[config.mk]
export PLATFORM = asap7
export DESIGN_NAME = fifo_lector_flat
export DESIGN_NICKNAME = d
export VERILOG_FILES = /design/src/rtl/fifo_lector_pkg.sv /design/src/rtl/fifo_lector_if.sv /design/src/rtl/fifo_lector_buffer_salida.sv /design/src/rtl/fifo_lector.sv /design/src/flat_wrapper.sv
export SDC_FILE = /design/constraint.sdc
export NUM_CORES = 1
export LEC_CHECK = 0
export BUFFER_PORTS_ARGS = -buffer_cell BUFx4_ASAP7_75t_R
export CELL_PAD_IN_SITES_DETAIL_PLACEMENT = 1
export CELL_PAD_IN_SITES_GLOBAL_PLACEMENT = 1
export CORE_ASPECT_RATIO = 0.7
export CORE_MARGIN = 2.5
export CORE_UTILIZATION = 38
export CORNER = TC
export DETAILED_ROUTE_END_ITERATION = 10
export PLACE_DENSITY = 0.73
export SYNTH_ARGS = -nofsm -noshare
export SYNTH_HDL_FRONTEND = slang
export SYNTH_SLANG_ARGS = --single-unit
[constraint.sdc]
# times in ps, capacitances in fF
create_clock -name clk -period 350 [get_ports clk]
set_input_delay 35 -clock clk [delete_from_list [all_inputs] [get_ports clk]]
set_output_delay 35 -clock clk [all_outputs]
set_load 2 [all_outputs]
[src/rtl/fifo_lector_pkg.sv]
// Shared definitions for the FIFO read-side controller.
//   state_e            : controller FSM encoding (IDLE/ACTIVE/DRAIN)
//   TAMANO_*_DEF       : default data / counter widths
//   BUF_DEPTH          : depth of the output buffer (credit limit)
package fifo_lector_pkg;

  typedef enum logic [1:0] {
    IDLE   = 2'b00,
    ACTIVE = 2'b01,
    DRAIN  = 2'b10
  } state_e;

  localparam int TAMANO_DATOS_DEF    = 10;
  localparam int TAMANO_CONTADOR_DEF = 16;
  localparam logic [2:0] BUF_DEPTH   = 3'd2;

endpackage

[src/rtl/fifo_lector_if.sv]
// Downstream valid/ready word stream.
//   data_out : word presented downstream
//   valid    : data_out holds a word
//   ready    : sink accepts the word when valid && ready
// master = word source (the controller), slave = word sink.
interface fifo_lector_if #(parameter int W = 10) ();
  logic [W-1:0] data_out;
  logic         valid;
  logic         ready;

  modport master (output data_out, output valid, input ready);
  modport slave  (input data_out, input valid, output ready);
endinterface

[src/rtl/fifo_lector_buffer_salida.sv]
// buffer_salida: 2-entry FIFO-ordered output buffer.
//   clk, reset : clock, synchronous active-high reset
//   push, din  : write din at the tail
//   pop        : drop the head entry (ignored when empty)
//   dout       : head entry (registered, stable until popped)
//   occ        : number of stored entries (0..2)
module buffer_salida #(
  parameter int W = 10
) (
  input  logic         clk,
  input  logic         reset,
  input  logic         push,
  input  logic         pop,
  input  logic [W-1:0] din,
  output logic [W-1:0] dout,
  output logic [1:0]   occ
);

  logic [W-1:0] e0_q, e0_d, e1_q, e1_d;
  logic [1:0]   occ_q, occ_d;
  logic         pop_ok, push_ok;

  always_comb begin
    e0_d    = e0_q;
    e1_d    = e1_q;
    occ_d   = occ_q;
    pop_ok  = pop && (occ_q != 2'd0);
    // A push into a full buffer is only legal if the head leaves this cycle.
    push_ok = push && ((occ_q != 2'd2) || pop_ok);
    case ({push_ok, pop_ok})
      2'b11: begin
        // occupancy unchanged: the new word lands behind whatever remains
        if (occ_q == 2'd1) e0_d = din;
        else begin
          e0_d = e1_q;
          e1_d = din;
        end
      end
      2'b01: begin
        e0_d  = e1_q;
        occ_d = occ_q - 2'd1;
      end
      2'b10: begin
        if (occ_q == 2'd0) e0_d = din;
        else               e1_d = din;
        occ_d = occ_q + 2'd1;
      end
      default: ;
    endcase
  end

  always_ff @(posedge clk) begin
    if (reset) begin
      e0_q  <= '0;
      e1_q  <= '0;
      occ_q <= 2'd0;
    end else begin
      e0_q  <= e0_d;
      e1_q  <= e1_d;
      occ_q <= occ_d;
    end
  end

  assign dout = e0_q;
  assign occ  = occ_q;

endmodule

[src/rtl/fifo_lector.sv]
// fifo_lector: read-side controller for the team FIFO.
// Pops words with read_enable, absorbs the FIFO's one-cycle read latency in a
// 2-entry output buffer and presents words on a valid/ready stream.
//   clk, reset        : clock, synchronous active-high reset
//   enable            : 1 = drain FIFO, 0 = stop issuing reads
//   empty/almost_empty/fifo_error/fifo_data : FIFO status and read data
//   read_enable       : pop request to the FIFO
//   dn (master)       : downstream data_out/valid/ready
//   words_read        : handshakes completed (wraps)
//   error             : sticky error flag
//   busy              : controller not IDLE
module fifo_lector
  import fifo_lector_pkg::*;
#(
  parameter int tamano_datos    = TAMANO_DATOS_DEF,
  parameter int tamano_contador = TAMANO_CONTADOR_DEF
) (
  input  logic                       clk,
  input  logic                       reset,
  input  logic                       enable,
  input  logic                       empty,
  input  logic                       almost_empty,
  input  logic                       fifo_error,
  input  logic [tamano_datos-1:0]    fifo_data,
  output logic                       read_enable,
  fifo_lector_if.master              dn,
  output logic [tamano_contador-1:0] words_read,
  output logic                       error,
  output logic                       busy
);

  state_e                     state_q, state_d;
  logic                       inflight_q, inflight_d;
  logic                       error_q, error_d;
  logic [tamano_contador-1:0] cnt_q, cnt_d;
  logic [1:0]                 occ;
  logic                       hs;
  logic [2:0]                 pend;

  buffer_salida #(.W(tamano_datos)) u_buf (
    .clk   (clk),
    .reset (reset),
    .push  (inflight_q),   // read issued last cycle -> fifo_data valid now
    .pop   (hs),
    .din   (fifo_data),
    .dout  (dn.data_out),
    .occ   (occ)
  );

  assign dn.valid = (occ != 2'd0);
  assign hs       = dn.valid && dn.ready;

  always_comb begin
    // Credit: words held plus word in flight, minus the one leaving now.
    pend        = {1'b0, occ} + {2'b00, inflight_q};
    read_enable = (state_q == ACTIVE) && !empty
                  && (pend < BUF_DEPTH + {2'b00, hs})
                  // almost_empty may still describe the word already in flight
                  && !(almost_empty && inflight_q);

    inflight_d = read_enable;
    cnt_d      = cnt_q + {{(tamano_contador-1){1'b0}}, hs};
    error_d    = error_q | fifo_error | (read_enable & empty);

    state_d = state_q;
    case (state_q)
      IDLE:    if (enable) state_d = ACTIVE;
      ACTIVE:  if (!enable) state_d = DRAIN;
      DRAIN: begin
        if (enable)                          state_d = ACTIVE;
        else if (!inflight_q && occ == 2'd0) state_d = IDLE;
      end
      default: state_d = IDLE;
    endcase
  end

  always_ff @(posedge clk) begin
    if (reset) begin
      state_q    <= IDLE;
      inflight_q <= 1'b0;
      error_q    <= 1'b0;
      cnt_q      <= '0;
    end else begin
      state_q    <= state_d;
      inflight_q <= inflight_d;
      error_q    <= error_d;
      cnt_q      <= cnt_d;
    end
  end

  assign words_read = cnt_q;
  assign error      = error_q;
  assign busy       = (state_q != IDLE);

endmodule
[src/flat_wrapper.sv]
// flat-port wrapper written by rule: the top's interface ports become plain ports
module fifo_lector_flat import fifo_lector_pkg::*;
#(
  parameter int tamano_datos    = TAMANO_DATOS_DEF,
  parameter int tamano_contador = TAMANO_CONTADOR_DEF
)
  (clk, reset, enable, empty, almost_empty, fifo_error, fifo_data, read_enable, words_read, error, busy, dn_data_out, dn_valid, dn_ready);
  fifo_lector_if dn_i ();
  input  logic clk;
  input  logic reset;
  input  logic enable;
  input  logic empty;
  input  logic almost_empty;
  input  logic fifo_error;
  input  logic [tamano_datos-1:0] fifo_data;
  output logic read_enable;
  output logic [tamano_contador-1:0] words_read;
  output logic error;
  output logic busy;
  output wire logic [$bits(dn_i.data_out)-1:0] dn_data_out;
  output wire logic [$bits(dn_i.valid)-1:0] dn_valid;
  input wire logic [$bits(dn_i.ready)-1:0] dn_ready;
  assign dn_data_out = dn_i.data_out;
  assign dn_valid = dn_i.valid;
  assign dn_i.ready = dn_ready;
  fifo_lector #(.tamano_datos(tamano_datos), .tamano_contador(tamano_contador)) u_core (.clk(clk), .reset(reset), .enable(enable), .empty(empty), .almost_empty(almost_empty), .fifo_error(fifo_error), .fifo_data(fifo_data), .read_enable(read_enable), .dn(dn_i), .words_read(words_read), .error(error), .busy(busy));
endmodule
[asap7_excerpts/config.mk]
# From asap7/config.mk (excerpt)
# A value set with ?= is a default, which the design's own settings replace.
export DONT_USE_CELLS          = *x1p*_ASAP7* *xp*_ASAP7*
export DONT_USE_CELLS          += SDF* ICG*
export IO_PLACER_H             ?= M4
export IO_PLACER_V             ?= M5
export PLACE_DENSITY ?= 0.60
export MIN_ROUTING_LAYER       ?= M2
export MIN_CLK_ROUTING_LAYER   ?= M4
export MAX_ROUTING_LAYER       ?= M7
[asap7_excerpts/tech.lef]
# From asap7/lef/asap7_tech_1x_201209.lef (excerpt)
LAYER M1
  TYPE ROUTING ;
  DIRECTION VERTICAL ;
  PITCH 0.036 ;
  WIDTH 0.018 ;
END M1
LAYER M2
  TYPE ROUTING ;
  DIRECTION HORIZONTAL ;
  WIDTH 0.018 ;
  PITCH 0.045 0.036 ;
END M2
LAYER M3
  TYPE ROUTING ;
  DIRECTION VERTICAL ;
  PITCH 0.036 ;
  WIDTH 0.018 ;
END M3
LAYER M4
  TYPE ROUTING ;
  DIRECTION HORIZONTAL ;
  PITCH 0.048 ;
  WIDTH 0.024 ;
END M4
LAYER M5
  TYPE ROUTING ;
  DIRECTION VERTICAL ;
  PITCH 0.048 ;
  WIDTH 0.024 ;
END M5
LAYER M6
  TYPE ROUTING ;
  DIRECTION HORIZONTAL ;
  PITCH 0.064 ;
  WIDTH 0.032 ;
END M6
LAYER M7
  TYPE ROUTING ;
  DIRECTION VERTICAL ;
  PITCH 0.064 ;
  WIDTH 0.032 ;
  TYPE ROUTING ;
  DIRECTION VERTICAL ;
END M7
# From asap7/lef/asap7sc7p5t_28_R_1x_220121a.lef (excerpt)
SITE asap7sc7p5t
  CLASS CORE ;
  SIZE 0.054 BY 0.270 ;
END asap7sc7p5t
[asap7_excerpts/setRC.tcl]
# From asap7/setRC.tcl (excerpt)
# Resistance in kohm and capacitance in fF, per um of wire. Final timing uses extracted values instead.
set_layer_rc -layer M2 -resistance 4.62311E-02 -capacitance 1.84542E-01
set_layer_rc -layer M3 -resistance 3.63251E-02 -capacitance 1.53955E-01
set_layer_rc -layer M4 -resistance 2.03083E-02 -capacitance 1.89434E-01
set_layer_rc -layer M5 -resistance 1.93005E-02 -capacitance 1.71593E-01
set_layer_rc -layer M6 -resistance 1.18619E-02 -capacitance 1.76146E-01
set_layer_rc -layer M7 -resistance 1.25311E-02 -capacitance 1.47030E-01
set_wire_rc -signal -resistance 3.23151E-02 -capacitance 1.73323E-01
set_wire_rc -clock -resistance 5.13971E-02 -capacitance 1.44549E-01
[asap7_excerpts/cells.lib]
/* Parts of the Liberty data used for synthesis and timing (excerpt, values as in the source).
   Cells: for some kinds of gate, the type with the most instances after synthesis (run 1). Some
   cells of the worst setup path after synthesis (run 1) are included. Some of that path's arcs have
   their delay table, with only the index points near the path's slews and loads. Units and nominal
   conditions, the same in each file, are given once. Other cells, attributes and tables are
   omitted. */
/* asap7/lib/NLDM/asap7sc7p5t_INVBUF_RVT_TT_nldm_220122.lib.gz */
library (asap7sc7p5t_INVBUF_RVT_TT_nldm_211120) {
  delay_model : table_lookup;
  capacitive_load_unit (1,ff);
  leakage_power_unit : "1pW";
  time_unit : "1ps";
  voltage_unit : "1V";
  nom_temperature : 25;
  nom_voltage : 0.7;
  operating_conditions (PVT_0P7V_25C) {
    process : 1;
    temperature : 25;
    voltage : 0.7;
  }
  lu_table_template (delay_template_7x7_x1) {
    variable_1 : input_net_transition;
    variable_2 : total_output_net_capacitance;
  }
  cell (BUFx6f_ASAP7_75t_R) {
    area : 0.1458;
    pin (Y) {
      direction : output;
      function : "A";
      timing () {
        related_pin : "A";
        timing_sense : positive_unate;
        timing_type : combinational;
        cell_fall (delay_template_7x7_x1) {
          index_1 ("5, 10, 20, 40");
          index_2 ("2.88, 5.76");
          values ( \
            "15.8558, 18.1043", \
            "17.6858, 19.9362", \
            "21.2604, 23.4789", \
            "27.2737, 29.6023" \
          );
        }
      }
    }
    pin (A) {
      direction : input;
      capacitance : 1.20287;
    }
  }
  cell (INVx1_ASAP7_75t_R) {
    area : 0.04374;
    leakage_power () {
      value : 51.1588;
    }
    pin (Y) {
      direction : output;
      function : "!A";
    }
    pin (A) {
      direction : input;
      capacitance : 0.619928;
    }
  }
}
/* asap7/lib/NLDM/asap7sc7p5t_OA_RVT_TT_nldm_211120.lib.gz */
library (asap7sc7p5t_OA_RVT_TT_nldm_211120) {
  lu_table_template (delay_template_7x7_x1) {
    variable_1 : input_net_transition;
    variable_2 : total_output_net_capacitance;
  }
  cell (OA211x2_ASAP7_75t_R) {
    area : 0.11664;
    leakage_power () {
      value : 158.446;
    }
    pin (Y) {
      direction : output;
      function : "(A1 * B * C) + (A2 * B * C)";
    }
    pin (A1) {
      direction : input;
      capacitance : 0.488092;
    }
    pin (A2) {
      direction : input;
      capacitance : 0.516908;
    }
    pin (B) {
      direction : input;
      capacitance : 0.393812;
    }
    pin (C) {
      direction : input;
      capacitance : 0.404454;
    }
  }
  cell (OAI21x1_ASAP7_75t_R) {
    area : 0.11664;
    pin (Y) {
      direction : output;
      function : "(!A1 * !A2) + (!B)";
      timing () {
        related_pin : "A2";
        timing_sense : negative_unate;
        timing_type : combinational;
        cell_rise (delay_template_7x7_x1) {
          index_1 ("10, 20");
          index_2 ("0.72, 1.44");
          values ( \
            "11.6909, 14.5349", \
            "14.1583, 17.2087" \
          );
        }
      }
    }
    pin (A1) {
      direction : input;
      capacitance : 1.1124;
    }
    pin (A2) {
      direction : input;
      capacitance : 0.952497;
    }
    pin (B) {
      direction : input;
      capacitance : 1.25069;
    }
  }
}
/* asap7/lib/NLDM/asap7sc7p5t_SEQ_RVT_TT_nldm_220123.lib */
library (asap7sc7p5t_SEQ_RVT_TT_nldm_220123) {
  lu_table_template (delay_template_7x7) {
    variable_1 : input_net_transition;
    variable_2 : total_output_net_capacitance;
  }
  cell (DFFHQNx1_ASAP7_75t_R) {
    area : 0.2916;
    leakage_power () {
      value : 229.737;
    }
    pin (QN) {
      direction : output;
      function : "IQN";
      timing () {
        related_pin : "CLK";
        timing_sense : non_unate;
        timing_type : rising_edge;
        cell_fall (delay_template_7x7) {
          index_1 ("5, 10, 20");
          index_2 ("2.88, 5.76");
          values ( \
            "58.9449, 71.3712", \
            "60.6831, 73.1098", \
            "63.9543, 76.3841" \
          );
        }
      }
    }
    pin (CLK) {
      direction : input;
      capacitance : 0.474736;
    }
    pin (D) {
      direction : input;
      capacitance : 0.558822;
    }
    ff (IQN,IQNN) {
      clocked_on : "CLK";
      next_state : "!D";
    }
  }
}
/* asap7/lib/NLDM/asap7sc7p5t_SIMPLE_RVT_TT_nldm_211120.lib.gz */
library (asap7sc7p5t_SIMPLE_RVT_TT_nldm_211120) {
  lu_table_template (delay_template_7x7_x1) {
    variable_1 : input_net_transition;
    variable_2 : total_output_net_capacitance;
  }
  cell (AND3x2_ASAP7_75t_R) {
    area : 0.10206;
    pin (Y) {
      direction : output;
      function : "(A * B * C)";
      timing () {
        related_pin : "C";
        timing_sense : positive_unate;
        timing_type : combinational;
        cell_rise (delay_template_7x7_x1) {
          index_1 ("20, 40");
          index_2 ("1.44, 2.88, 5.76");
          values ( \
            "31.2282, 35.4503, 42.4822", \
            "34.4081, 38.6783, 45.7225" \
          );
        }
      }
    }
    pin (A) {
      direction : input;
      capacitance : 0.590458;
    }
    pin (B) {
      direction : input;
      capacitance : 0.550805;
    }
    pin (C) {
      direction : input;
      capacitance : 0.584114;
    }
  }
  cell (NAND2x1_ASAP7_75t_R) {
    area : 0.08748;
    leakage_power () {
      value : 91.2355;
    }
    pin (Y) {
      direction : output;
      function : "(!A) + (!B)";
    }
    pin (A) {
      direction : input;
      capacitance : 0.990183;
    }
    pin (B) {
      direction : input;
      capacitance : 0.990331;
    }
  }
  cell (NOR2x1_ASAP7_75t_R) {
    area : 0.08748;
    leakage_power () {
      value : 82.0628;
    }
    pin (Y) {
      direction : output;
      function : "(!A * !B)";
    }
    pin (A) {
      direction : input;
      capacitance : 1.00136;
    }
    pin (B) {
      direction : input;
      capacitance : 1.01718;
    }
  }
  cell (OR4x1_ASAP7_75t_R) {
    area : 0.10206;
    pin (Y) {
      direction : output;
      function : "(A) + (B) + (C) + (D)";
      timing () {
        related_pin : "B";
        timing_sense : positive_unate;
        timing_type : combinational;
        cell_fall (delay_template_7x7_x1) {
          index_1 ("10, 20, 40");
          index_2 ("0.72, 1.44");
          values ( \
            "35.3552, 39.434", \
            "37.5363, 41.6042", \
            "42.1769, 46.2311" \
          );
        }
      }
    }
    pin (A) {
      direction : input;
      capacitance : 0.596175;
    }
    pin (B) {
      direction : input;
      capacitance : 0.551855;
    }
    pin (C) {
      direction : input;
      capacitance : 0.547777;
    }
    pin (D) {
      direction : input;
      capacitance : 0.567232;
    }
  }
  cell (OR4x2_ASAP7_75t_R) {
    area : 0.11664;
    pin (Y) {
      direction : output;
      function : "(A) + (B) + (C) + (D)";
      timing () {
        related_pin : "D";
        timing_sense : positive_unate;
        timing_type : combinational;
        cell_fall (delay_template_7x7_x1) {
          index_1 ("10, 20");
          index_2 ("2.88, 5.76");
          values ( \
            "51.2015, 58.6112", \
            "53.0483, 60.4721" \
          );
        }
      }
    }
    pin (A) {
      direction : input;
      capacitance : 0.594252;
    }
    pin (B) {
      direction : input;
      capacitance : 0.551577;
    }
    pin (C) {
      direction : input;
      capacitance : 0.548324;
    }
    pin (D) {
      direction : input;
      capacitance : 0.565738;
    }
  }
  cell (OR5x1_ASAP7_75t_R) {
    area : 0.11664;
    pin (Y) {
      direction : output;
      function : "(A) + (B) + (C) + (D) + (E)";
      timing () {
        related_pin : "E";
        timing_sense : positive_unate;
        timing_type : combinational;
        cell_fall (delay_template_7x7_x1) {
          index_1 ("10, 20, 40");
          index_2 ("0.72, 1.44");
          values ( \
            "46.5301, 51.051", \
            "48.4148, 52.9409", \
            "51.6454, 56.1852" \
          );
        }
      }
    }
    pin (A) {
      direction : input;
      capacitance : 0.516661;
    }
    pin (B) {
      direction : input;
      capacitance : 0.469667;
    }
    pin (C) {
      direction : input;
      capacitance : 0.468006;
    }
    pin (D) {
      direction : input;
      capacitance : 0.468636;
    }
    pin (E) {
      direction : input;
      capacitance : 0.505944;
    }
  }
}
---- Cells and area after synthesis (run 1), for the excerpt's cell types ----
instances and area
  library cell                   number  area of all instances (um^2)
  INVx1                          47      2.056
  DFFHQNx1                       42      12.247
  NAND2x1                        19      1.662
  OA211x2                        15      1.750
  NOR2x1                         10      0.875
  OAI21x1                        6       0.700
  OR4x1                          4       0.408
  OR4x2                          2       0.233
  OR5x1                          2       0.233
  AND3x2                         2       0.204
  BUFx6f                         1       0.146
  types not in the excerpt (12)  64      6.794
  all cells                      214     27.308

---- Worst setup path after synthesis (run 1), arc by arc ----
No wires, ideal clock.
launch
  path type ............................... reg2reg
  clock arrival at the launching flip-flop .. 0.0 ps
arc by arc
  library cell  arc        edges         slew at the input (ps)  fanout  load (fF)  cell delay (ps)
  DFFHQNx1      CLK to QN  rise to fall  0.0                     5       3.53       60.0
  OR4x1         B to Y     fall to fall  39.1                    1       0.57       41.1
  OR4x2         D to Y     fall to fall  13.2                    8       4.74       56.6
  OR5x1         E to Y     fall to fall  29.1                    1       1.20       52.9
  BUFx6f        A to Y     fall to fall  20.0                    7       5.59       23.3
  OAI21x1       A2 to Y    fall to rise  11.2                    1       0.58       11.4
  AND3x2        C to Y     rise to rise  20.6                    1       0.56       28.7
end of the path
  arrival ................................. 274.1 ps
  data required time ...................... 329.8 ps
  setup slack ............................. 55.8 ps

==> results of run 1 <==
## through the flow
step | utilization [%] | cell area [sq um] | hold slack (ps) | cells
after detailed placement | 48.2 | 32.7 | 65.7 | 300
after global routing | 49.9 | 33.9 | 0.505 | 309
after global placement | 48.2 | 32.7 | 65.6 | 300
after CTS | 49.9 | 33.9 | 2.90 | 309
final | 49.9 | 33.9 | 4.46 | 309
after floorplan | - | 27.3 | 42.1 | 214
## flip-flops by register name, summed over array words and instances (netlist names)
register	flops
u_core.words_read	16
u_core.u_buf.dout	10
u_core.u_buf.e1_q	10
u_core.state_q	2
u_core.u_buf.occ	2
u_core.error	1
u_core.inflight_q	1
## final timing paths
check,startpoint,end,depth (start not counted)
worst max-delay path,u_core.words_read[2]$_SDFF_PP0_,u_core.words_read[13]$_SDFF_PP0_,5
worst min-delay path,reset,u_core.u_buf.dout[2]$_SDFFE_PP0P_,2
worst min register to register,u_core.u_buf.e1_q[2]$_SDFFE_PP0P_,u_core.u_buf.dout[2]$_SDFFE_PP0P_,2
worst max register to register,u_core.words_read[2]$_SDFF_PP0_,u_core.words_read[13]$_SDFF_PP0_,5
## kinds of logic after synthesis
| family | count (synthesis) |
|---|---|
| AOI/OAI and AO/OA | 38 |
| xor gates and xnor gates | 5 |
| buffers and inverters | 58 |
| DFF | 42 |
| and+or+nand+nor | 71 |
## power by group
part | internal, mW | switching (mW) | leakage [nW] | total (mW)
registers | 0.142 | 0.00116 | 9.22 | 0.144
logic | 0.0105 | 0.00943 | 23.8 | 0.0200
clock network | 0.0567 | 0.0506 | 1.49 | 0.107
total | 0.210 | 0.0611 | 34.6 | 0.271
## synthesized netlist by cell type, drive strengths merged
cell	instances	share of area [%]
DFFHQN	42	45
AND4	2	0.75
AO21	4	1.3
OA211	15	6.4
XNOR2	5	3.0
OR5	2	0.85
OR3	10	3.2
NAND2	19	6.1
BUF	11	3.2
AND3	10	3.3
NOR2	10	3.2
OR2	4	1.3
AND2	8	2.6
INV	47	7.5
AOI21	1	0.43
OA21	2	0.75
OAI21	6	2.6
OA222	10	6.4
OR4	6	2.3
## timing repair
action / 4_1_cts / 5_1_grt
hold endpoints to repair: 1 / 0
gates resized for setup: 0 / 0
hold buffers: 1 / 0
## cell usage in the layout (no fill, tap or decap), drive strengths merged, types with 5 or more instances in the layout
cell type	count
AND3	10
AND2	8
OAI21	6
NAND2	19
NOR2	10
DFFHQN	42
OR3	10
BUF	55
OR4	6
OA211	15
INV	48
OA222	10
XNOR2	5
## cell type report
class                           instances  area [sq um]  share of cell area, %
Clock inverter                          1         0.102                  0.301
Inverter                               47          2.06                   6.07
Tap cell                               50          1.46                   4.31
Sequential cell                        42          12.2                   36.2
Multi-Input combinational cell        114          12.1                   35.8
Clock buffer                            7          1.01                   2.97
Timing Repair Buffer                   48          4.86                   14.3
## worst register-to-register path: cells and delay by family, from the launching register on
family	cells	stage delay, ps
flip-flops	1	74
AO/OA/AOI/OAI	1	20
AND/OR/NAND/NOR	4	208
## layer usage
layer  wire length, microns  part of all wire (%)
M2                      234                    39
M3                      279                    47
M4                       61                    10
M5                       21                   3.5
M6                        0                     0
M7                        0                     0
==> metrics.yaml, run 1 <==
status:
  outcome: "finished, final reports clean"
clocking:
  clock_latency_ps: 55
  cts_buffers: 5
  htreeDepth: 2
  cts_max_path_buffers: 2
  clock_sinks: 42
  cts_tree: "built"
  clk_pin_slew_worst_paths_ps: 45
  postCtsSetupRepairBufs: 0
  cts-root-buf: "BUFx2"
sta:
  tns_ps: 0
  setup_slack_ps: 35.8
  finalSetupViolations: 0
  final.min_clock_period_ps: 314
  fin_crit_sh_pct: 89.8
  rsz0062_at_grt: "no"
  slew-limit-headroom_pct: 40.2
  fin_skew_ps: 5.20
  worst_pin_slew_ps: 191
  fmax_mhz: 3180
  hold_violations: 0
  slew_violations: 0
logic_synthesis:
  syn_avg_cell_area_sq_um: 0.128
  synth_compound_area_share_pct: 17.8
  syn_area_sq_um: 27.3
  post_synth_xor_area_fraction_pct: 2.99
  synth_comb_area_leader: "simple AND/OR/NAND/NOR gates"
  yosysSeqAreaShare_pct: 44.8
  ys_ff_latch: 42
  syn-num-nets: 231
  synth_cells: 214
  yosys_warnings: 1
  synth-adder-area-share_pct: 0
  yosysUniqueCellTypes: 23
  synthSimpleGateAreaFrac_pct: 23.6
placement:
  numPortBuffers: 46
  gp_congestion: 0.519
  post-dp-hpwl_microns: 463
  place_ws_ps: 40.7
die:
  rows: 25
  fp.dieW_microns: 15.1
  start_util_pct: 40.3
  core_sq_um: 67.8
  boundaryPins: 47
  die-area_sq_um: 183
  die_h_microns: 12.1
detailed_routing:
  vias_per_cell: 6.27
  drc_errors: 0
  antenna_left: 0
  dr.first_iter.drc_count: 79
  wl_per_cell_microns: 1.93
  drt-total-wl_microns: 596
  route.vias.total: 1936
  firstDrtPassIters: 4
global_routing:
  grt_pass1_vias: 1901
  grt_use_m2_pct: 8.18
  grt_use_total_pct: 4.02
  gr-usage-m3_pct: 7.75
  grt_overflow: 0
  grt_first_pass_wirelength_microns: 950
  m4_usage_pct: 2.60
  grt_start_max_net_pins: 30
  top_usage_layer: "M2"
critical_path:
  crit_chain: "OR4x1 > OR4x2 > OR5x1 > OAI21x1 > AND3x2"
  cp-end-kind: "flip-flop"
  worst_ep_required_time_ps: 392
  path_max_fanout: 8
  crit_buf_inv: 0
  worstPathArrival_ps: 357
  cpPeakStageDelay_ps: 76
  cpMaxStageDelayCell: "OR5x1"
  cp-start-kind: "flip-flop"
  ff2ff_setup_slack_ps: 36
  critPathKind: "flip-flop to flip-flop"
  critPathTopFamily: "simple AND/OR/NAND/NOR gates"
run:
  drv_cap: 0
min_path:
  hold_class: "primary input to flip-flop"
power:
  ir_drop_uv: 2800
  power_density_nw_per_um2: 8000
  p_leak_nw: 34.6
  total_power_mw: 0.271
finish:
  n_fill_cell: 483
  syn2layout_area_growth_pct: 24.0
  antenna_cells: 0
  nets: 275
  drive_gt1_share_pct: 39.8
Power figures use the tool's default switching activity.
==> run 2: changes to the inputs <==
--- a/config.mk
+++ b/config.mk
@@ -13,6 +13,7 @@
 export CORE_UTILIZATION = 38
 export CORNER = TC
 export DETAILED_ROUTE_END_ITERATION = 10
+export GPL_TIMING_DRIVEN = 0
 export PLACE_DENSITY = 0.73
 export SYNTH_ARGS = -nofsm -noshare
 export SYNTH_HDL_FRONTEND = slang
==> constraint.sdc (replaced) <==
# times in ps, capacitances in fF
create_clock -name clk -period 350 [get_ports clk]
set_input_delay 17.5 -clock clk [delete_from_list [all_inputs] [get_ports clk]]
set_output_delay 17.5 -clock clk [all_outputs]
set_load 2 [all_outputs]
==> run 2 against run 1 <==
First-iteration DRC count decreased by 48%. Power shrank 15%. Sequential cell count did not move. Highest routed layer unchanged.
==> metrics.yaml, run 2 (same netlist as run 1, synthesis figures left out) <==
status:
  outcome: "finished, final reports clean"
critical_path:
  worst_ep_required_time_ps: 392  # about the same
  cp-end-kind: "flip-flop"
  worstPathArrival_ps: 351  # -5 ps
  cp-start-kind: "flip-flop"
  path_max_fanout: 8  # unchanged
  critPathKind: "flip-flop to flip-flop"
  reg2reg_depth: 6  # +1
min_path:
  hold_class: "primary input to flip-flop"
  hold_path_depth: 4  # +2
clocking:
  cts_max_path_buffers: 2  # unchanged
  cts_buffers: 5  # unchanged
  hold_buffers: 15  # +14
  clock_sinks: 42  # unchanged
  cts_tree: "built"
  cts_resized: 0  # unchanged
  cts-root-buf: "BUFx2"
  postCtsSetupRepairBufs: 0  # unchanged
  clk_pin_slew_worst_paths_ps: 36  # -9 ps
  htreeDepth: 2  # unchanged
  clock_latency_ps: 54  # about the same
power:
  combPwrFrac_pct: 10.2  # +2.8 points
  ir_drop_uv: 1870  # -33%
  switching_share_pct: 23.8  # +1.2 points
  p_leak_nw: 36.0  # +4.2%
  pwr-share-seq_pct: 62.3  # +9.3 points
  power_density_nw_per_um2: 6570  # -18%
  power.internal_mw: 0.176  # -16%
  p_sw_mw: 0.0550  # -10%
  clock_power_share_pct: 27.6  # -12 points
detailed_routing:
  wl_per_cell_microns: 1.89  # -1.9%
  route.vias.total: 2059  # +6.4%
  drc_errors: 0  # unchanged
  firstDrtPassIters: 4  # unchanged
  dr.first_iter.drc_count: 41  # -48%
  drt-total-wl_microns: 630  # +5.7%
  vias_per_cell: 6.18  # -1.3%
  antenna_left: 0  # unchanged
sta:
  tns_ps: 0  # unchanged
  fmax_mhz: 3240  # +1.6%
  holdWs_ps: 4.70  # +0.237 ps
  finalSetupViolations: 0  # unchanged
  slew-limit-headroom_pct: 81.0  # +41 points
  hold_violations: 0  # unchanged
  worst_pin_slew_ps: 60.9  # -130 ps
  fin_skew_ps: 4.73  # -0.467 ps
  slew_violations: 0  # unchanged
  fin_crit_sh_pct: 88.3  # -1.5 points
  final.min_clock_period_ps: 309  # -5.10 ps
  rsz0062_at_grt: "no"
finish:
  n_fill_cell: 490  # +1.4%
  nets: 300  # +9.1%
  antenna_cells: 0  # unchanged
  final_cell_mix: "47 x INVx1, 46 x BUFx4, 42 x DFFHQNx1, 33 x BUFx2, 19 x NAND2x1"
  final_cells: 333  # +7.8%
  post-route-util_pct: 51.8  # +1.9 points
  largest_register_ffs: 16  # unchanged
  final_common_cell: "INVx1"
  drive_gt1_share_pct: 44.9  # +5.1 points
  syn2layout_area_growth_pct: 28.7
  design_area_sq_um: 35.1  # +3.8%
die:
  fp.dieW_microns: 15.1  # unchanged
  die_h_microns: 12.1  # unchanged
  die-area_sq_um: 183  # unchanged
  boundaryPins: 47  # unchanged
  rows: 25  # unchanged
  core_sq_um: 67.8  # unchanged
  start_util_pct: 40.3  # unchanged
placement:
  post-dp-hpwl_microns: 481  # +3.8%
  placed_cells: 310  # +3.3%
  placedInstanceArea_sq_um: 33.5  # +2.4%
  gp_congestion: 0.535  # +3.0%
  numPortBuffers: 46  # unchanged
global_routing:
  grt_first_pass_wirelength_mm: 1.02  # +7.3%
  grt_use_total_pct: 4.30  # +0.29 points
  grt_overflow: 0  # unchanged
  grt_start_max_net_pins: 12  # -60%
  grt_pass1_vias: 2021  # +6.3%
run:
  drv_cap: 0  # unchanged
run 2: power groups by stage:
stage                     Combinational (mW)  Clock [mW]  Sequential, mW
final                                 0.0235      0.0637           0.144
after global routing                  0.0250      0.0684           0.144
after CTS                             0.0235      0.0652           0.144
after detailed placement              0.0208           0           0.150
after global placement                0.0207           0           0.150
after floorplan                       0.0108           0           0.150
run 2: critical path, stage by stage, from the launching register on:
cell	delay, ps
DFFHQNx1	73
OR4x1	43
OR4x2	60
OR5x1	54
BUFx6f	24
OAI21x1	12
AND3x2	29
run 2: metrics by stage:
| stage | setup WS (ps) | power, mW |
|---|---|---|
| 2_1_floorplan | 55.8 | 0.161 |
| 3_3_place_gp | 46.3 | 0.171 |
| 3_5_place_dp | 44.8 | 0.171 |
| 4_1_cts | 42.5 | 0.233 |
| 5_1_grt | 35.1 | 0.237 |
| 6_report | 40.9 | 0.231 |
run 2: path summary, 6_finish.rpt:
kind,endpoint,slack [ps],start
setup / recovery,u_core.words_read[15]$_SDFF_PP0_,41,u_core.words_read[2]$_SDFF_PP0_
setup reg to reg,u_core.words_read[15]$_SDFF_PP0_,41,u_core.words_read[2]$_SDFF_PP0_
hold / removal,u_core.inflight_q$_SDFF_PP0_,5,empty
hold reg to reg,u_core.error$_SDFF_PP0_,67,u_core.error$_SDFF_PP0_
run 2: cell type report:
class	instances	area (sq um)	share of cell area (%)
plain buffers	11	0.875	2.49
clock buffers	7	0.510	1.45
inverters	47	2.06	5.85
multi-input cells	114	12.1	34.5
flip-flops and latches	42	12.2	34.9
well taps	50	1.46	4.15
repair buffers	62	5.86	16.7
run 2: metal layers:
metal | track usage, % | up-vias | wire length, microns
M6 | 0 | 0 | 0
M1 | - | 844 | -
M4 | 2.30 | 34 | 58
M7 | 0 | - | 0
M5 | 1.48 | 0 | 28
M2 | 9.32 | 1087 | 259
M3 | 7.91 | 94 | 284
==> run 3: changes to the inputs <==
--- a/config.mk
+++ b/config.mk
@@ -5,6 +5,7 @@
 export SDC_FILE = /design/constraint.sdc
 export NUM_CORES = 1
 export LEC_CHECK = 0
+export ABC_AREA = 1
 export BUFFER_PORTS_ARGS = -buffer_cell BUFx4_ASAP7_75t_R
 export CELL_PAD_IN_SITES_DETAIL_PLACEMENT = 1
 export CELL_PAD_IN_SITES_GLOBAL_PLACEMENT = 1
@@ -14,7 +15,7 @@
 export CORNER = TC
 export DETAILED_ROUTE_END_ITERATION = 10
 export GPL_TIMING_DRIVEN = 0
-export PLACE_DENSITY = 0.73
+export PLACE_DENSITY_LB_ADDON = 0.1
 export SYNTH_ARGS = -nofsm -noshare
 export SYNTH_HDL_FRONTEND = slang
 export SYNTH_SLANG_ARGS = --single-unit
==> run 3 against run 2 <==
Via count grew 22%. Clock-buffer cell count down 1. Cell area rose by 25%. First-iteration DRC count down 12%. Routed wire length grew 28%. Synthesized area grew 32%. Critical endpoint is now read_enable. Largest cell class is now multi-input gates. Largest power group unchanged.
==> metrics.yaml, run 3 <==
placement:
  numPortBuffers: 45  # -2.2%
  post-dp-hpwl_microns: 623  # +30%
  placed_cells: 388  # +25%
  gp_congestion: 0.533  # -0.32%
  place_ws_ps: 91.5  # +46.8 ps
global_routing:
  m4_usage_pct: 2.11  # -0.18 points
  gr-usage-m3_pct: 7.21  # -0.70 points
  grt_use_m2_pct: 11.0  # +1.7 points
  grt_first_pass_wirelength_mm: 1.24  # +22%
  grt_start_max_net_pins: 13  # +1
  grt_overflow: 0  # unchanged
  top_usage_layer: "M2"
  grt_use_total_pct: 4.44  # +0.14 points
  grt_pass1_vias: 2357  # +17%
finish:
  largest_register_ffs: 16  # unchanged
  final_cells: 408  # +23%
  final_cell_mix: "52 x INVx1, 50 x BUFx4, 42 x DFFHQNx1, 32 x NAND2x1"
  drive_gt1_share_pct: 29.4  # -15 points
  antenna_cells: 0  # unchanged
  syn2layout_area_growth_pct: 22.0
  nets: 367  # +22%
  final_common_cell: "INVx1"
min_path:
  hold_path_depth: 3  # -1
  min_to: "u_core.error$_SDFF_PP0_"
  hold_class: "primary input to flip-flop"
  hold_start: "fifo_error"
die:
  core_sq_um: 90.5  # +33%
  start_util_pct: 39.8  # -0.43 points
  boundaryPins: 47  # unchanged
  rows: 29  # +16%
  die_h_microns: 13.1  # +8.7%
  die-area_sq_um: 219  # +20%
  fp.dieW_microns: 16.6  # +10%
detailed_routing:
  firstDrtPassIters: 2  # -2
  drc_errors: 0  # unchanged
  antenna_left: 0  # unchanged
  drt-total-wl_microns: 806  # +28%
  dr.first_iter.drc_count: 36  # -12%
  wl_per_cell_microns: 1.98  # +4.4%
  route.vias.total: 2519  # +22%
  vias_per_cell: 6.17  # -0.15%
power:
  total_power_mw: 0.277  # +20%
  ir_drop_uv: 1780  # -4.4%
  p_leak_nw: 40.9  # +14%
  power_density_nw_per_um2: 6290  # -4.3%
critical_path:
  ff2ff_setup_slack_ps: 93  # +52 ps
  cp-start-kind: "flip-flop"
  path_max_fanout: 5  # -3
  reg2reg_depth: 7  # +1
  worst_ep_required_time_ps: 333  # -59 ps
  reg2reg_from: "u_core.u_buf.occ[1]$_SDFFE_PP0P_"
  cp-end-kind: "output port"
  critPathKind: "flip-flop to output port"
  worstPathArrival_ps: 285  # -66 ps
  reg2reg_to: "u_core.u_buf.dout[0]$_SDFFE_PP0P_"
sta:
  fin_crit_sh_pct: 86.5  # -1.8 points
  fin_skew_ps: 3.30  # -1.43 ps
  hold_violations: 0  # unchanged
  rsz0062_at_grt: "no"
  worst_pin_slew_ps: 76.1  # +15.2 ps
  holdWs_ps: 4.99  # +0.289 ps
  finalSetupViolations: 0  # unchanged
  slew_violations: 0  # unchanged
  fmax_mhz: 3300  # +2.0%
  slew-limit-headroom_pct: 76.2  # -4.7 points
  final.min_clock_period_ps: 303  # -6.18 ps
  tns_ps: 0  # unchanged
  setup_slack_ps: 47.1  # +6.18 ps
clocking:
  clock_sinks: 42  # unchanged
  htreeDepth: 2  # unchanged
  cts-root-buf: "BUFx4"
  cts_resized: 0  # unchanged
  cts_max_path_buffers: 2  # unchanged
  cts_buffers: 5  # unchanged
  clock_latency_ps: 57  # +3 ps
  clk_pin_slew_worst_paths_ps: 25  # -11 ps
  cts_tree: "built"
logic_synthesis:
  yosysSeqAreaShare_pct: 34.0  # -11 points
  yosys_warnings: 1  # unchanged
  yosysTopAreaCell: "DFFHQNx1"
  synth_flop_cell: "DFFHQNx1"
  syn_area_sq_um: 36.1  # +32%
  synthArstFlopShare_pct: 0  # unchanged
  yosysUniqueCellTypes: 26  # +13%
  yosys-top-cells-count: "52 x INVx1, 42 x DFFHQNx1, 32 x NAND2x1"
  syn_avg_cell_area_sq_um: 0.127  # -0.86%
  ys_top_cells_by_area: "DFFHQNx1 34%, NAND3x1 8.9%, NAND2x1 7.8%"
  synth_top_area_share_pct: 34.0  # -11 points
  yosysMostFrequentCell: "INVx1"
  ys_ff_latch: 42  # unchanged
  syn-num-nets: 302  # +31%
  synth_cells: 285  # +33%
status:
  outcome: "finished, final reports clean"
run:
  drv_cap: 0  # unchanged
[run 3: cell count changes in the layout (fill, tap and decap cells not counted), moves of 11 or more]
cell | before | now
AOI211x1 | 0 | 11
AOI21x1 | 1 | 17
NAND2x1 | 19 | 32
BUFx2 | 33 | 19
AND3x1 | 8 | 19
OA211x2 | 15 | 2
NAND3x1 | 0 | 20
[run 3: final cells by class]
cell class,instances,area (sq um)
fillers,627,46.5
well taps,58,1.69
multi-input cells,174,20.0
clock inverters,1,0.0729
inverters,55,2.46
flip-flops and latches,42,12.2
clock buffers,6,0.627
plain buffers,14,1.34
repair buffers,58,5.54
[run 3: power breakdown]
| group | total [mW] | internal (mW) | leakage, nW | switching (mW) |
|---|---|---|---|---|
| sequential | 0.149 | 0.147 | 9.25 | 0.00203 |
| combinational | 0.0481 | 0.0216 | 30.9 | 0.0264 |
| clock | 0.0798 | 0.0324 | 0.810 | 0.0474 |
[run 3: repair_timing]
item                                   4_1_cts  5_1_grt
setup buffers                                0        0
hold buffers                                12        1
endpoints found under the hold margin       12        1
[run 3: metal layers]
layer,vias to the layer above,part of all wire [%],routed length (microns)
M7,-,0,0
M3,98,40,319
M5,0,3.6,29
M1,1040,-,-
M4,34,7.4,60
M6,0,0,0
M2,1347,49,397
[run 3: cell families after synthesis]
| group | share of synthesized area (%) |
|---|---|
| and+or+nand+nor | 35.4 |
| buffers and inverters | 10.6 |
| AOI/OAI and AO/OA | 20.1 |
| DFF | 34.0 |
[run 3: critical path: stages (launching register included)]
cell and delay [ps]:
DFFHQNx1 80, NOR3x1 31, INVx1 27, NAND2x1 20
OA21x2 29, NOR2x1 12, BUFx4 28
[run 3: worst max-delay path by stage]
stage | startpoint | to | depth (start not counted)
floorplan | u_core.u_buf.occ[0]$_SDFFE_PP0P_ | u_core.u_buf.dout[0]$_SDFFE_PP0P_ | 7
global placement | u_core.u_buf.occ[1]$_SDFFE_PP0P_ | u_core.u_buf.dout[0]$_SDFFE_PP0P_ | 7
detailed placement | u_core.u_buf.occ[0]$_SDFFE_PP0P_ | u_core.u_buf.dout[0]$_SDFFE_PP0P_ | 7
CTS | u_core.u_buf.occ[0]$_SDFFE_PP0P_ | read_enable | 6
global route | u_core.u_buf.occ[0]$_SDFFE_PP0P_ | read_enable | 6
finish | u_core.u_buf.occ[0]$_SDFFE_PP0P_ | read_enable | 6
[run 3: per-stage QoR]
stage	utilization (%)	instance area [sq um]
after floorplan	-	36.1
after global placement	46.8	42.3
after detailed placement	46.8	42.3
after CTS	48.5	43.9
after global routing	48.6	44.0
final	48.6	44.0
